File: config.mk
export PLATFORM = asap7
export DESIGN_NAME = ulpi_reg_access
export DESIGN_NICKNAME = d
export VERILOG_FILES = /design/src/rtl/ulpi_pkg.sv /design/src/rtl/ulpi_timeout_cnt.sv /design/src/rtl/ulpi_reg_access.sv
export SDC_FILE = /design/constraint.sdc
export NUM_CORES = 1
export LEC_CHECK = 0
export ABC_AREA = 1
export BUFFER_PORTS_ARGS = -buffer_cell BUFx3_ASAP7_75t_R
export CAP_MARGIN = 10
export CELL_PAD_IN_SITES_DETAIL_PLACEMENT = 1
export CELL_PAD_IN_SITES_GLOBAL_PLACEMENT = 1
export CORE_ASPECT_RATIO = 0.75
export CORE_MARGIN = 1
export CORE_UTILIZATION = 30
export CORNER = BC
export DETAILED_ROUTE_END_ITERATION = 12
export PLACE_DENSITY = 0.64
export SYNTH_ARGS = -nofsm -noshare
export SYNTH_HDL_FRONTEND = slang
export SYNTH_SLANG_ARGS = --single-unit
File: constraint.sdc
# times in ps, capacitances in fF
create_clock -name clk_ULPI -period 300 [get_ports clk_ULPI]
set_input_delay 30 -clock clk_ULPI [delete_from_list [all_inputs] [get_ports clk_ULPI]]
set_output_delay 30 -clock clk_ULPI [all_outputs]
set_load 5 [all_outputs]
File: src/rtl/ulpi_pkg.sv
// Shared ULPI definitions: register-engine state encoding and TXCMD header fields.
// Intended to be reused by the ULPI RX/TX blocks.
package ulpi_pkg;

   typedef enum logic [3:0] {
      ST_IDLE    = 4'd0,
      ST_WAITBUS = 4'd1,
      ST_TXCMD   = 4'd2,
      ST_EXTADDR = 4'd3,
      ST_WDATA   = 4'd4,
      ST_WSTP    = 4'd5,
      ST_TA1     = 4'd6,
      ST_RDATA   = 4'd7,
      ST_TA2     = 4'd8,
      ST_ABORT   = 4'd9,
      ST_DONE    = 4'd10,
      ST_ERR     = 4'd11
   } ulpi_state_e;

   localparam logic [1:0] CMD_REG_WR    = 2'b10;
   localparam logic [1:0] CMD_REG_RD    = 2'b11;
   localparam logic [5:0] EXT_ADDR_CODE = 6'h2F;
   localparam logic [7:0] EXT_ADDR_MIN  = 8'h3F;

   // Immediate access carries the address in the TXCMD; extended access carries the escape code.
   function automatic logic [7:0] txcmd_byte(input logic we, input logic ext, input logic [7:0] a);
      logic [1:0] hdr;
      logic [5:0] fld;
      hdr = we  ? CMD_REG_WR : CMD_REG_RD;
      fld = ext ? EXT_ADDR_CODE : a[5:0];
      return {hdr, fld};
   endfunction

endpackage

File: src/rtl/ulpi_timeout_cnt.sv
// Saturating wait counter for NXT handshakes; expired after TIMEOUT_CYC-1 counted cycles
// so the owning FSM leaves its state on the TIMEOUT_CYC-th edge after entry.
module ulpi_timeout_cnt #(
   parameter int unsigned TIMEOUT_CYC = 64
) (
   input  logic clk,
   input  logic rst_n,
   input  logic clear,
   input  logic en,
   output logic expired
);

   localparam int unsigned W = $clog2(TIMEOUT_CYC + 1);
   localparam logic [W-1:0] LIMIT = W'(TIMEOUT_CYC - 1);

   logic [W-1:0] cnt_q, cnt_d;

   assign expired = (cnt_q >= LIMIT);

   always_comb begin
      cnt_d = cnt_q;
      if (clear)
         cnt_d = '0;
      else if (en && !expired)
         cnt_d = cnt_q + 1'b1;
   end

   always_ff @(posedge clk or negedge rst_n) begin
      if (!rst_n)
         cnt_q <= '0;
      else
         cnt_q <= cnt_d;
   end

endmodule

File: src/rtl/ulpi_reg_access.sv
// ULPI PHY register engine: immediate/extended register read and write with DIR-abort retry,
// NXT timeout and done/err status. All bus outputs are registered from the next-state decode.
module ulpi_reg_access
   import ulpi_pkg::*;
#(
   parameter bit          EXT_ADDR_EN = 1'b1,
   parameter int unsigned TIMEOUT_CYC = 64,
   parameter int unsigned MAX_RETRY   = 3
) (
   input  logic       clk_ULPI,
   input  logic       rst,
   input  logic       req,
   input  logic       we,
   input  logic [7:0] addr,
   input  logic [7:0] wdata,
   output logic       busy,
   output logic       done,
   output logic       err,
   output logic [7:0] rdata,
   input  logic       DIR,
   input  logic       NXT,
   input  logic [7:0] DATA_I,
   output logic [7:0] DATA_O,
   output logic       DATA_OE,
   output logic       STP
);

   localparam int unsigned RW = (MAX_RETRY > 0) ? $clog2(MAX_RETRY + 1) : 1;

   ulpi_state_e state_q, state_d;
   logic          we_q, we_d, ext_q, ext_d;
   logic [7:0]    addr_q, addr_d, wdata_q, wdata_d, rdata_q, rdata_d;
   logic [RW-1:0] retry_q, retry_d;
   logic [7:0]    data_o_q, data_o_d;
   logic          oe_q, oe_d, stp_q, stp_d, busy_q, busy_d, done_q, done_d, err_q, err_d;
   logic          req_ext, tmo_clear, tmo_en, tmo_expired;

   assign req_ext   = (addr >= EXT_ADDR_MIN);
   assign tmo_clear = (state_d != state_q);
   assign tmo_en    = (state_q == ST_TXCMD) || (state_q == ST_EXTADDR) || (state_q == ST_WDATA);

   ulpi_timeout_cnt #(.TIMEOUT_CYC(TIMEOUT_CYC)) u_tmo (
      .clk     (clk_ULPI),
      .rst_n   (rst),
      .clear   (tmo_clear),
      .en      (tmo_en),
      .expired (tmo_expired)
   );

   always_comb begin
      state_d = state_q;
      we_d    = we_q;
      ext_d   = ext_q;
      addr_d  = addr_q;
      wdata_d = wdata_q;
      retry_d = retry_q;
      rdata_d = rdata_q;
      case (state_q)
         ST_IDLE: begin
            retry_d = '0;
            if (req) begin
               we_d    = we;
               ext_d   = req_ext;
               addr_d  = addr;
               wdata_d = wdata;
               if (req_ext && !EXT_ADDR_EN) state_d = ST_ERR;
               else if (DIR)                state_d = ST_WAITBUS;
               else                         state_d = ST_TXCMD;
            end
         end
         ST_WAITBUS: if (!DIR) state_d = ST_TXCMD;
         ST_TXCMD: begin
            if (DIR)              state_d = ST_ABORT;
            else if (NXT)         state_d = ext_q ? ST_EXTADDR : (we_q ? ST_WDATA : ST_TA1);
            else if (tmo_expired) state_d = ST_ERR;
         end
         ST_EXTADDR: begin
            if (DIR)              state_d = ST_ABORT;
            else if (NXT)         state_d = we_q ? ST_WDATA : ST_TA1;
            else if (tmo_expired) state_d = ST_ERR;
         end
         ST_WDATA: begin
            if (DIR)              state_d = ST_ABORT;
            else if (NXT)         state_d = ST_WSTP;
            else if (tmo_expired) state_d = ST_ERR;
         end
         ST_WSTP: state_d = ST_DONE;
         ST_TA1:  state_d = ST_RDATA;
         ST_RDATA: begin
            if (DIR && !NXT) begin
               rdata_d = DATA_I;
               state_d = ST_TA2;
            end else begin
               state_d = ST_ABORT;
            end
         end
         ST_TA2: if (!DIR) state_d = ST_DONE;
         ST_ABORT: begin
            if (!DIR) begin
               if (32'(retry_q) < MAX_RETRY) begin
                  retry_d = retry_q + 1'b1;
                  state_d = ST_TXCMD;
               end else begin
                  state_d = ST_ERR;
               end
            end
         end
         ST_DONE, ST_ERR: state_d = ST_IDLE;
         default:         state_d = ST_IDLE;
      endcase
   end

   // Outputs decode the next state so every pin is a flop and OE drops on the edge that sees DIR.
   always_comb begin
      data_o_d = '0;
      oe_d     = 1'b0;
      stp_d    = 1'b0;
      done_d   = 1'b0;
      err_d    = 1'b0;
      busy_d   = 1'b1;
      case (state_d)
         ST_IDLE: busy_d = 1'b0;
         ST_TXCMD: begin
            oe_d     = 1'b1;
            data_o_d = txcmd_byte(we_d, ext_d, addr_d);
         end
         ST_EXTADDR: begin
            oe_d     = 1'b1;
            data_o_d = addr_d;
         end
         ST_WDATA: begin
            oe_d     = 1'b1;
            data_o_d = wdata_d;
         end
         ST_WSTP: begin
            oe_d  = 1'b1;
            stp_d = 1'b1;
         end
         ST_DONE: begin
            done_d = 1'b1;
            busy_d = 1'b0;
         end
         ST_ERR: begin
            err_d  = 1'b1;
            busy_d = 1'b0;
         end
         default: ;
      endcase
   end

   always_ff @(posedge clk_ULPI or negedge rst) begin
      if (!rst) begin
         state_q  <= ST_IDLE;
         we_q     <= 1'b0;
         ext_q    <= 1'b0;
         addr_q   <= '0;
         wdata_q  <= '0;
         rdata_q  <= '0;
         retry_q  <= '0;
         data_o_q <= '0;
         oe_q     <= 1'b0;
         stp_q    <= 1'b0;
         busy_q   <= 1'b0;
         done_q   <= 1'b0;
         err_q    <= 1'b0;
      end else begin
         state_q  <= state_d;
         we_q     <= we_d;
         ext_q    <= ext_d;
         addr_q   <= addr_d;
         wdata_q  <= wdata_d;
         rdata_q  <= rdata_d;
         retry_q  <= retry_d;
         data_o_q <= data_o_d;
         oe_q     <= oe_d;
         stp_q    <= stp_d;
         busy_q   <= busy_d;
         done_q   <= done_d;
         err_q    <= err_d;
      end
   end

   assign busy    = busy_q;
   assign done    = done_q;
   assign err     = err_q;
   assign rdata   = rdata_q;
   assign DATA_O  = data_o_q;
   assign DATA_OE = oe_q;
   assign STP     = stp_q;

endmodule

# == Word-level counts from Yosys, hierarchy flattened ==
# Index checks and enable logic that the tools add are counted.
# word_totals
ff_bits,52
input_bits,30
output_inout_bits,21
elab_cells,89
# classes
n_addsub,2
order_cmp,3
n_eq_ne,18
muxes,38
reduce_logical,14
# ops
cell,count
$mux W4,13
$pmux W4 S10,1
$mux W8,4
$eq A4 B3 Y1 const B,6
$pmux W8 S3,1
$eq A4 B2 Y1 const B,4
$eq A4 B4 Y1 const B,4
$mux W7,2
$mux W1,11
$ge A8 B6 Y1 const B,1
$logic_not A4 Y1,2
$mux W2,4
$add A7 B1 Y7 const B,1
$ge A7 B6 Y1 const B,1
$mux W6,1
$eq A4 B1 Y1 const B,1
$ne A2 B2 Y1 const B,2
$ne A4 B4 Y1,1
$pmux W2 S2,1
$reduce_bool A2 Y1,2
$reduce_or A4 Y1,1
$reduce_and A3 Y1,1
$reduce_or A3 Y1,1
$add A2 B1 Y2 const B,1
5 further kinds,8

# == Depth between registers and ports, before layout ==
# Gate-level depths: netlist of the first run.
# logic_depth
ltp_word,8
mapped_depth,12
mapped_depth_nobuf,11

# == Cells and area by module ==
# A second synthesis of the first run with hierarchy kept.
# hier_totals
cells_unflattened,345
hier_area_um2,46.656
# modules_own_cells
module,instances,cells_per_inst,area_per_inst_um2,seq_area_each_um2
ulpi_reg_access,1,294,39.351,17.059
ulpi_timeout_cnt,1,51,7.305,2.654

# == Worst setup path after synthesis of the first run ==
# OpenSTA, ideal clock, no wires.
# synth_path
path_kind,flip-flop to flip-flop
from,register state_q[1]
to,register data_o_q[0] (netlist: DATA_O[0])
setup_ps,14.9
t_arrival_ps,203.1
required_ps,285.1
path_slack_ps,82.0
path_stages_with_launch,13
path_buffers,2
period_less_slack_ps,218.0
cell_sequence,DFFASRHQNx1 > BUFx12f > NAND2x2 > INVx2 > NAND2x2 > AOI21x1 > NAND2x1 > OAI21x1 > NOR2x2 > AND2x2 > BUFx4f > OAI21x1 > NAND2x1
# synth_between
word_cells_on_any_way,30
classes_between,eq/ne: 12; mux: 17; reduce/logical: 1
# synth_rtl
item,line,text
"start, declared",ulpi_reg_access.sv:30,"ulpi_state_e state_q, state_d;"
"start signal, assigned",ulpi_reg_access.sv:167,state_q <= state_d;
"$eq A4 B4 Y1, or another cell as far along",ulpi_reg_access.sv:58,case (state_q)
$pmux W4 S10 *,ulpi_reg_access.sv:58,
named net state_d[2],ulpi_reg_access.sv:30,
$eq A4 B3 Y1 / $eq A4 B2 Y1 (equally long branches),ulpi_reg_access.sv:121,case (state_d)
$pmux W8 S3 *,ulpi_reg_access.sv:121,
named net data_o_d[0],ulpi_reg_access.sv:34,"logic [7:0] data_o_q, data_o_d;"
"end signal, assigned",ulpi_reg_access.sv:174,data_o_q <= data_o_d;
"end, declared",ulpi_reg_access.sv:34,
# The timed path passes the listed nets; every way through them passes the cells marked *.
# A chain may end at the register's enable or synchronous reset.

# == Worst setup path after layout of the first run ==
# layout_path
from,register state_q[0]
to,register u_tmo.cnt_q[0]
# layout_between
elab_chain_len,6
word_cells_on_any_way,28
classes_between,eq/ne: 10; mux: 13; reduce/logical: 5
# layout_rtl
item,line,text
$mux W4,"ulpi_reg_access.sv:75, ulpi_reg_access.sv:80, ulpi_reg_access.sv:85",
"$mux W4, on equally long branches","ulpi_reg_access.sv:84, ulpi_reg_access.sv:74, ulpi_reg_access.sv:79",
"$mux W4, on equally long branches","ulpi_reg_access.sv:83, ulpi_reg_access.sv:73, ulpi_reg_access.sv:78",
$pmux W4 S10,ulpi_reg_access.sv:58,
$ne A4 B4 Y1,ulpi_reg_access.sv:39,assign tmo_clear = (state_d != state_q);
$mux W7 / $reduce_bool A2 Y1 (equally long branches),--,
"end signal, assigned",ulpi_timeout_cnt.sv:32,cnt_q <= cnt_d;
"end, declared",ulpi_timeout_cnt.sv:16,"logic [W-1:0] cnt_q, cnt_d;"
# Parallel ways exist; a longest one is shown, timed or not.

==> results.sh, run 1 <==
export IMPL_outcome="finished, final reports clean"
export IMPL_critPathKind="flip-flop to flip-flop"
export IMPL_max_slew_margin_rel=0.612
export IMPL_overflow=0
export IMPL_synthFlopType="DFFASRHQNx1_ASAP7_75t_R"
export IMPL_timing_critical_path_slowest_stage_cell="DFFASRHQNx1_ASAP7_75t_R"
export IMPL_synth_cell_type_count=29
export IMPL_worstSetupEndpoint="u_tmo.cnt_q[0]"
export IMPL_syn2layout_area_growth_pct=23.6
export IMPL_clock_latency_ps=44
export IMPL_detail_route_vias_per_cell=5.56
export IMPL_synth_area_top_cells="DFFASRHQNx1_ASAP7_75t_R (45%), NAND2x1_ASAP7_75t_R (7.2%), NOR2x1_ASAP7_75t_R (7.2%), AO21x1_ASAP7_75t_R (6.0%), OAI21x1_ASAP7_75t_R (5.3%)"
export IMPL_drt_wl_total_um=844
export IMPL_die_area_sq_um=199
export IMPL_critPathCaptureType="flip-flop"
export IMPL_detail_route_drc_violations=0
export IMPL_placement_rows=38
export IMPL_ys_ff_latch=52
export IMPL_peakVddDrop_v=0.00464
export IMPL_worstReg2RegStart="state_q[0]"
export IMPL_seq_area_frac_synth=0.450
export IMPL_slew_viols_final=0
export IMPL_cts_clk_slew_worst_paths_ps=21
export IMPL_critPathMaxStageDelay_ps=79
export IMPL_regToRegEndpoint="u_tmo.cnt_q[0]"
export IMPL_final_nets=461
export IMPL_core_sq_um=142
export IMPL_critPathTopFamily="simple AND/OR/NAND/NOR gates"
export IMPL_clock_tree_htree_level_count=2
export IMPL_finalInstanceArea_sq_um=54.2
export IMPL_proportion_of_layout_cells_with_a_drive_suffix_above_1=0.299
export IMPL_ctsResizeCount=0
export IMPL_critical_path_depth=11
export IMPL_detail_route_iter0_violations=38
export IMPL_timing_hold_violations_final=0
export IMPL_cts_hold_buffers_added=21
export IMPL_worst_path_required_ps=338
export IMPL_place_area_sq_um=51.6
export IMPL_boundaryPins=51
export IMPL_critical_path_cell_chain="INVx3 -> NAND2x2 -> NOR2x2 -> NAND2x1 -> OAI21x1 -> NOR2x1 -> NAND2x2 -> NOR2x2 -> NOR2x1 -> OAI21x1 -> NOR3x1"
export IMPL_pwr_density_cell_nw_per_um2=25000
export IMPL_grt_start_max_net_pins=53
export IMPL_cts_root_buf="BUFx4_ASAP7_75t_R"
export IMPL_gr_usage_all_layers=0.0546
export IMPL_crit_path_start_kind="flip-flop"
export IMPL_dpl_hpwl_um=645
export IMPL_syn_cell_area_sq_um=43.8
export IMPL_synth_most_common_cell="DFFASRHQNx1_ASAP7_75t_R"
export IMPL_setup_total_negative_slack_ps=0
export IMPL_setup_clock_skew_after_layout_ps=3.78
export IMPL_tritoncts_clock_tree="done"
export IMPL_antenna_cells_inserted=0
export IMPL_yosys_warnings=1
export IMPL_leakage_power_nw=27.1
export IMPL_detailedRoute_firstPassIterationCount=3
export IMPL_cts_setup_buffers=0
export IMPL_ys_top_cells_by_count="DFFASRHQNx1_ASAP7_75t_R (52), INVx1_ASAP7_75t_R (44), NAND2x1_ASAP7_75t_R (36), NOR2x1_ASAP7_75t_R (36), AO21x1_ASAP7_75t_R (30)"
export IMPL_regToRegSetupSlack_ps=35
export IMPL_hold_path_class="input port to async pin"
export IMPL_initial_core_util=0.308
export IMPL_cp_data_arrival_time_ps=303
export IMPL_buffer_ports_inserted=50
export IMPL_synth_top_area_share=0.450
export IMPL_critPathLaunch="state_q[0]"
export IMPL_grt_first_pass_wirelength_um=1380
export IMPL_layout_worst_path_cycle_share=0.882
export IMPL_grt_pass1_vias=2914
export IMPL_routedWlPerCell_um=1.66
export IMPL_synthCells=308
export IMPL_timing_hold_ws_ps=1.78
export IMPL_cts_buffers_inserted=5
export IMPL_cts_num_sinks=52
export IMPL_fmaxAchievable_ghz=3.78
export IMPL_synth_largest_area_cell="DFFASRHQNx1_ASAP7_75t_R"
export IMPL_die_width_um=16.0
export IMPL_final_setup_viol_count=0
export IMPL_finalCriticalPeriod_ps=265
export IMPL_cp_max_fo=9
export IMPL_max_cap_viol_count=0
export IMPL_worst_path_buf_inv=1
export IMPL_vias=2822
export IMPL_chipHeight_um=12.5
export IMPL_least_margin_pin_slew_ps=124
export IMPL_rsz0062_at_grt="no"
export IMPL_postSynthAreaPerCell_sq_um=0.142
export IMPL_gp_routability_congestion=0.530
export IMPL_worst_r2r_path_depth=11
export IMPL_clock_path_buffers=2
export IMPL_ant_nets=0
export IMPL_synth_async_sr_flop_share=1.00
[state kept, by name (all words and copies together), names as in the netlist]
register     flops
STP              1
busy             1
rdata            8
DATA_O           8
u_tmo.cnt_q      7
DATA_OE          1
err              1
state_q          4
we_q             1
done             1
retry_q          2
ext_q            1
wdata_q          8
addr_q           8
[through the flow]
stage               setup WS [ps]  instances  power, mW  utilization
floorplan                    82.0        359       1.11            -
global placement             38.1        476       1.21        0.362
detailed placement           34.5        476       1.21        0.362
CTS                          33.2        505       1.36        0.379
global route                 24.6        508       1.41        0.380
finish                       35.4        508       1.35        0.380
[layout by cell type (no fill, tap or decap)]
master and instances:
AND4x1_ASAP7_75t_R 1, AND3x1_ASAP7_75t_R 4, XOR2x2_ASAP7_75t_R 3, BUFx4_ASAP7_75t_R 5
BUFx8_ASAP7_75t_R 1, AND2x4_ASAP7_75t_R 1, INVx2_ASAP7_75t_R 3, AO21x1_ASAP7_75t_R 30
NOR3x1_ASAP7_75t_R 10, OAI21x1_ASAP7_75t_R 20, OA21x2_ASAP7_75t_R 6, BUFx2_ASAP7_75t_R 25
NAND2x1_ASAP7_75t_R 36, BUFx3_ASAP7_75t_R 53, DFFASRHQNx1_ASAP7_75t_R 52, AOI22x1_ASAP7_75t_R 1
NOR2x1_ASAP7_75t_R 36, INVx1_ASAP7_75t_R 44, NAND2x2_ASAP7_75t_R 7, INVx4_ASAP7_75t_R 1
NOR2x2_ASAP7_75t_R 6, TIEHIx1_ASAP7_75t_R 52, INVx3_ASAP7_75t_R 3, AOI21x1_ASAP7_75t_R 11
XNOR2x2_ASAP7_75t_R 1, NAND3x2_ASAP7_75t_R 1, AND2x2_ASAP7_75t_R 13, OAI22x1_ASAP7_75t_R 1
NAND3x1_ASAP7_75t_R 5
[metal layers]
layer | wire length [um] | track usage | share of wire | up-vias
M7 | 0 | 0 | 0 | -
M6 | 0 | 0 | 0 | 0
M5 | 29 | 0.0104 | 0.034 | 0
M4 | 56 | 0.0202 | 0.066 | 27
M3 | 385 | 0.106 | 0.46 | 103
M2 | 373 | 0.130 | 0.44 | 1546
M1 | - | - | - | 1146
[cells by family (layout without fill, tap and decap cells)]
| logic type | count (synthesis) | in the layout | share of synthesized area |
|---|---|---|---|
| AO/OA/AOI/OAI | 69 | 69 | 0.163 |
| XOR/XNOR | 4 | 4 | 0.0146 |
| buffers and inverters | 62 | 135 | 0.0835 |
| flip-flops | 52 | 52 | 0.450 |
| other | 1 | 52 | 0.000998 |
| AND/OR/NAND/NOR | 120 | 120 | 0.288 |
[power breakdown]
part | switching, mW | internal, mW | leakage, nW
clock network | 0.0820 | 0.0616 | 0.641
logic | 0.485 | 0.291 | 20.6
registers | 0.0703 | 0.362 | 5.86
[area by class of cell]
type                       count  area, sq um
tie                           52         2.27
inverter                      50         2.32
timing repair buffer          77         6.39
fill                         861         88.2
sequential                    52         19.7
tap                           76         2.22
clock buffer                   7        0.758
multi-input combinational    193         20.4
clock inverter                 1       0.0875
[worst min-delay path by stage]
stage	end	slack, ps	depth (start not counted)
CTS	addr_q[3]	0.2	2
global placement	retry_q[0]	42	1
finish	wdata_q[2]	2	1
detailed placement	retry_q[0]	43	1
floorplan	DATA_OE	13	0
global route	wdata_q[2]	3	1
No activity file was read; power rests on OpenSTA's default activity.
==> run 2, diff against run 1 <==
ABC_AREA = 0   (was 1)
==> results.sh, run 2 <==
export IMPL_chipHeight_um=12.0
export IMPL_grt_start_max_net_pins=53
export IMPL_synth_top_area_share=0.497
export IMPL_crit_path_start_kind="flip-flop"
export IMPL_cts_setup_buffers=0
export IMPL_cp_max_fo=17
export IMPL_ys_ff_latch=52
export IMPL_number_of_placed_instances_with_taps_included=432
export IMPL_synth_area_top_cells="DFFASRHQNx1_ASAP7_75t_R (50%), OA21x2_ASAP7_75t_R (7.7%), NAND2x1_ASAP7_75t_R (7.1%), INVx1_ASAP7_75t_R (4.2%), AND3x1_ASAP7_75t_R (2.9%)"
export IMPL_regToRegSetupSlack_ps=32
export IMPL_ys_top_cells_by_count="DFFASRHQNx1_ASAP7_75t_R (52), INVx1_ASAP7_75t_R (38), NAND2x1_ASAP7_75t_R (32)"
export IMPL_outcome="finished, final reports clean"
export IMPL_final_standard_cell_count_with_taps_included_and_fillers_excluded=465
export IMPL_setup_clock_skew_after_layout_ps=2.65
export IMPL_worst_r2r_path_depth=7
export IMPL_critPathKind="flip-flop to flip-flop"
export IMPL_worst_path_required_ps=331
export IMPL_finalCoreUtilization=0.389
export IMPL_pwr_density_cell_nw_per_um2=23800
export IMPL_syn2layout_area_growth_pct=26.1
export IMPL_tritoncts_clock_tree="done"
export IMPL_seq_area_frac_synth=0.497
export IMPL_max_slew_margin_rel=0.618
export IMPL_vias=2746
export IMPL_synth_async_sr_flop_share=1.00
export IMPL_clock_path_buffers=2
export IMPL_final_setup_viol_count=0
export IMPL_gr_usage_all_layers=0.0554
export IMPL_initial_core_util=0.309
export IMPL_num_fill_cells=793
export IMPL_least_margin_pin_slew_ps=122
export IMPL_detail_route_drc_violations=0
export IMPL_detail_route_iter0_violations=52
export IMPL_final_common_cell="BUFx3_ASAP7_75t_R"
export IMPL_synthFlopType="DFFASRHQNx1_ASAP7_75t_R"
export IMPL_cts_root_buf="BUFx4_ASAP7_75t_R"
export IMPL_synth_largest_area_cell="DFFASRHQNx1_ASAP7_75t_R"
export IMPL_cts_hold_buffers_added=24
export IMPL_cts_buffers_inserted=5
export IMPL_yosys_warnings=1
export IMPL_drt_wl_total_um=793
export IMPL_antenna_cells_inserted=0
export IMPL_clock_latency_ps=44
export IMPL_critPathCaptureType="flip-flop"
export IMPL_finalCriticalPeriod_ps=268
export IMPL_core_sq_um=129
export IMPL_setup_total_negative_slack_ps=0
export IMPL_boundaryPins=51
export IMPL_dpl_hpwl_um=587
export IMPL_synth_most_common_cell="DFFASRHQNx1_ASAP7_75t_R"
export IMPL_routedWlPerCell_um=1.71
export IMPL_layout_common_cells="BUFx3_ASAP7_75t_R (56), DFFASRHQNx1_ASAP7_75t_R (52), TIEHIx1_ASAP7_75t_R (52)"
export IMPL_ctsResizeCount=0
export IMPL_placement_rows=36
export IMPL_die_width_um=15.3
export IMPL_hold_path_class="input port to flip-flop"
export IMPL_synthCells=267
export IMPL_final_nets=422
export IMPL_max_cap_viol_count=0
export IMPL_timing_hold_violations_final=0
export IMPL_overflow=0
export IMPL_peakVddDrop_v=0.00401
export IMPL_die_area_sq_um=183
export IMPL_proportion_of_layout_cells_with_a_drive_suffix_above_1=0.399
export IMPL_slew_viols_final=0
export IMPL_grt_pass1_vias=2657
export IMPL_rsz0062_at_grt="no"
export IMPL_layout_worst_path_cycle_share=0.892
export IMPL_syn_cell_area_sq_um=39.7
export IMPL_detail_route_vias_per_cell=5.91
export IMPL_buffer_ports_inserted=50
export IMPL_synth_cell_type_count=40
export IMPL_leakage_power_nw=25.8
export IMPL_clock_tree_htree_level_count=2
export IMPL_grt_first_pass_wirelength_um=1300
export IMPL_cp_data_arrival_time_ps=299
export IMPL_gp_routability_congestion=0.516
export IMPL_cts_clk_slew_worst_paths_ps=21
export IMPL_fmaxAchievable_ghz=3.74
export IMPL_worst_hold_path_depth=4
export IMPL_postSynthAreaPerCell_sq_um=0.149
export IMPL_ant_nets=0
export IMPL_detailedRoute_firstPassIterationCount=3
export IMPL_cts_num_sinks=52
## run 2: kinds of logic after synthesis
| family | synth area share |
|---|---|
| xor+xnor | 0.0206 |
| buf+inv | 0.0856 |
| flops | 0.497 |
| compound gates | 0.185 |
| other cells | 0.00110 |
| simple gates | 0.211 |
## run 2: cell type report
cell class,instances,area (sq um),area share
Clock inverter,2,0.160,0.00320
Timing Repair Buffer,81,6.72,0.134
Multi-Input combinational cell,160,16.5,0.331
Tie cell,52,2.27,0.0454
Sequential cell,52,19.7,0.394
Clock buffer,6,0.744,0.0149
Inverter,40,1.81,0.0361
Tap cell,72,2.10,0.0419
## run 2: path summary, 6_finish.rpt
path	start	endpoint
min reg2reg	addr_q[2]	addr_q[2]
max in group asynchronous	rst	u_tmo.cnt_q[1]
max	state_q[3]	u_tmo.cnt_q[3]
min in group asynchronous	rst	wdata_q[0]
max reg2reg	state_q[3]	u_tmo.cnt_q[3]
min	we	we_q
## run 2: routing by layer
metal,vias up,track usage,wire [um]
M7,-,0,0
M6,0,0,0
M5,0,0.0134,29
M4,31,0.0214,60
M3,119,0.101,352
M2,1506,0.137,351
M1,1090,-,-
## run 2: where the power goes
group          total (mW)  internal [mW]  switching [mW]
clock network       0.153         0.0667          0.0859
registers           0.399          0.351          0.0477
logic               0.640          0.296           0.344
## run 2: metrics by stage
stage	setup WS (ps)	total power, mW	hold slack (ps)	area (sq um)
finish	32.3	1.19	7.97	50.1
global route	23.3	1.24	5.54	50.1
CTS	35.7	1.20	0.741	50.0
detailed placement	37.6	1.04	45.6	47.3
global placement	39.4	1.04	45.5	47.3
floorplan	68.6	0.964	13.1	41.9
## run 2: critical path: stages, from the launching register on
cell                     delay [ps]
DFFASRHQNx1_ASAP7_75t_R          62
AND2x4_ASAP7_75t_R               22
AND5x1_ASAP7_75t_R               32
OR4x2_ASAP7_75t_R                15
AND4x2_ASAP7_75t_R               29
NOR3x2_ASAP7_75t_R               26
XNOR2x1_ASAP7_75t_R              30
AND4x2_ASAP7_75t_R               31
==> run 3, diff against run 2 <==
CORE_UTILIZATION = 45   (was 30)
MAX_ROUTING_LAYER = M5   (was default)
PLACE_DENSITY = 0.86   (was 0.64)
==> results.sh, run 3 (synthesis results as in run 2) <==
export IMPL_clock_latency_ps=44
export IMPL_routedWlPerCell_um=1.85
export IMPL_p_clk_frac=0.124
export IMPL_clock_path_buffers=2
export IMPL_final_setup_viol_count=0
export IMPL_drt_wl_total_um=831
export IMPL_critPathLaunch="state_q[2]"
export IMPL_setup_clock_skew_after_layout_ps=2.91
export IMPL_ctsResizeCount=0
export IMPL_power_frac_comb=0.539
export IMPL_cp_data_arrival_time_ps=302
export IMPL_die_area_sq_um=130
export IMPL_gr_usage_all_layers=0.107
export IMPL_hold_path_class="input port to async pin"
export IMPL_place_worst_setup_slack_ps=36.0
export IMPL_critPathKind="flip-flop to flip-flop"
export IMPL_layout_worst_path_cycle_share=0.904
export IMPL_grt_first_pass_wirelength_um=1380
export IMPL_switching_share_of_power=0.404
export IMPL_buffer_ports_inserted=50
export IMPL_finalCriticalPeriod_ps=271
export IMPL_wl_m2_um=328
export IMPL_grt_start_max_net_pins=53
export IMPL_m4WireLength_um=85
export IMPL_proportion_of_layout_cells_with_a_drive_suffix_above_1=0.396
export IMPL_use_m3=0.157
export IMPL_layout_common_cells="BUFx3_ASAP7_75t_R (55), DFFASRHQNx1_ASAP7_75t_R (52), TIEHIx1_ASAP7_75t_R (52)"
export IMPL_cts_buffers_inserted=5
export IMPL_syn2layout_area_growth_pct=24.7
export IMPL_cts_clk_slew_worst_paths_ps=22
export IMPL_cp_max_fo=14
export IMPL_final_common_cell="BUFx3_ASAP7_75t_R"
export IMPL_p_switching_mw=0.482
export IMPL_dpl_hpwl_um=595
export IMPL_critPathMaxStageDelay_ps=76
export IMPL_slew_viols_final=0
export IMPL_rsz0062_at_grt="no"
export IMPL_finalCoreUtilization=0.585
export IMPL_grt_busiest_layer="M2"
export IMPL_detailedRoute_firstPassIterationCount=3
export IMPL_leakage_power_nw=25.6
export IMPL_worst_path_required_ps=331
export IMPL_vias=2930
export IMPL_boundaryPins=51
export IMPL_wl_m3_um=387
export IMPL_least_margin_pin_slew_ps=133
export IMPL_clock_tree_htree_level_count=2
export IMPL_detail_route_drc_violations=0
export IMPL_placement_rows=29
export IMPL_pwr_share_seq=0.337
export IMPL_p_int_mw=0.711
export IMPL_final_setup_worst_slack_ps=28.8
export IMPL_fmaxAchievable_ghz=3.69
export IMPL_overflow=0
export IMPL_peakVddDrop_v=0.00788
export IMPL_worst_path_buf_inv=0
export IMPL_grt_use_m4=0.0280
export IMPL_detail_route_iter0_violations=106
export IMPL_final_nets=421
export IMPL_outcome="finished, final reports clean"
export IMPL_chipHeight_um=10.1
export IMPL_cts_root_buf="BUFx4_ASAP7_75t_R"
export IMPL_crit_path_start_kind="flip-flop"
export IMPL_timing_hold_violations_final=0
export IMPL_die_width_um=12.8
export IMPL_cts_num_sinks=52
export IMPL_pwr_density_cell_nw_per_um2=24100
export IMPL_ant_nets=0
export IMPL_gp_routability_congestion=0.647
export IMPL_setup_total_negative_slack_ps=0
export IMPL_worstReg2RegStart="state_q[2]"
export IMPL_grtUsagem2=0.197
export IMPL_critPathTopFamily="compound AO/OA/AOI/OAI gates"
export IMPL_max_cap_viol_count=0
export IMPL_tritoncts_clock_tree="done"
export IMPL_grt_pass1_vias=2869
export IMPL_antenna_cells_inserted=0
export IMPL_core_sq_um=84.6
export IMPL_max_slew_margin_rel=0.584
export IMPL_timing_critical_path_slowest_stage_cell="DFFASRHQNx1_ASAP7_75t_R"
export IMPL_critPathCaptureType="flip-flop"
export IMPL_critical_path_cell_chain="AND2x2 -> OA211x2 -> AO21x1 -> AO21x1 -> NOR2x1 -> AND2x2 -> AO32x1"
export IMPL_detail_route_vias_per_cell=6.53
export IMPL_initial_core_util=0.469
run 3: cell count changes in the layout (fill, tap and decap cells not counted), sizes merged:
cell and change:
INV -1, BUF -1
run 3: per-layer routing:
layer	vias to the layer above	share of wire
M4	34	0.10
M3	170	0.47
M1	1087	-
M6	0	0
M5	0	0.036
M2	1639	0.39
M7	-	0
run 3: metrics by stage:
stage	instance area, sq um	instances	total power [mW]	hold slack [ps]
detailed placement	46.8	417	1.04	45.6
finish	49.5	449	1.19	7.19
global route	49.5	449	1.23	7.13
CTS	49.4	448	1.19	3.34
floorplan	41.9	318	0.964	13.1
global placement	46.8	417	1.03	45.4
run 3: power by group through the flow:
stage | combinational [mW] | clock [mW] | sequential, mW
finish | 0.643 | 0.148 | 0.401
global route | 0.670 | 0.157 | 0.406
CTS | 0.640 | 0.151 | 0.401
detailed placement | 0.631 | 0 | 0.408
global placement | 0.624 | 0 | 0.407
floorplan | 0.564 | 0 | 0.400
run 3: final cells by class:
type,count,area [sq um]
Fill cell,626,35.1
Tie cell,52,2.27
Timing Repair Buffer,80,6.63
Multi-Input combinational cell,160,16.5
Clock buffer,6,0.744
Clock inverter,1,0.0875
Inverter,40,1.81
Sequential cell,52,19.7
Tap cell,58,1.69
run 3: path summary, 6_finish.rpt:
| check | end | slack [ps] | depth (start not counted) |
|---|---|---|---|
| setup / recovery | DATA_O[4] | 29 | 7 |
| hold / removal | rdata[0] | 7 | 2 |
| setup reg to reg | DATA_O[4] | 29 | 7 |
| hold reg to reg | wdata_q[2] | 46 | 2 |
| max in group asynchronous | DATA_O[6] | 255 | 2 |
| min in group clk_ULPI | we_q | 8 | 4 |
run 3: repair_timing:
item	in CTS	in global routing
endpoints found under the hold margin	24	3
hold buffers	24	1
setup endpoints to repair	0	0
setup buffers	0	0
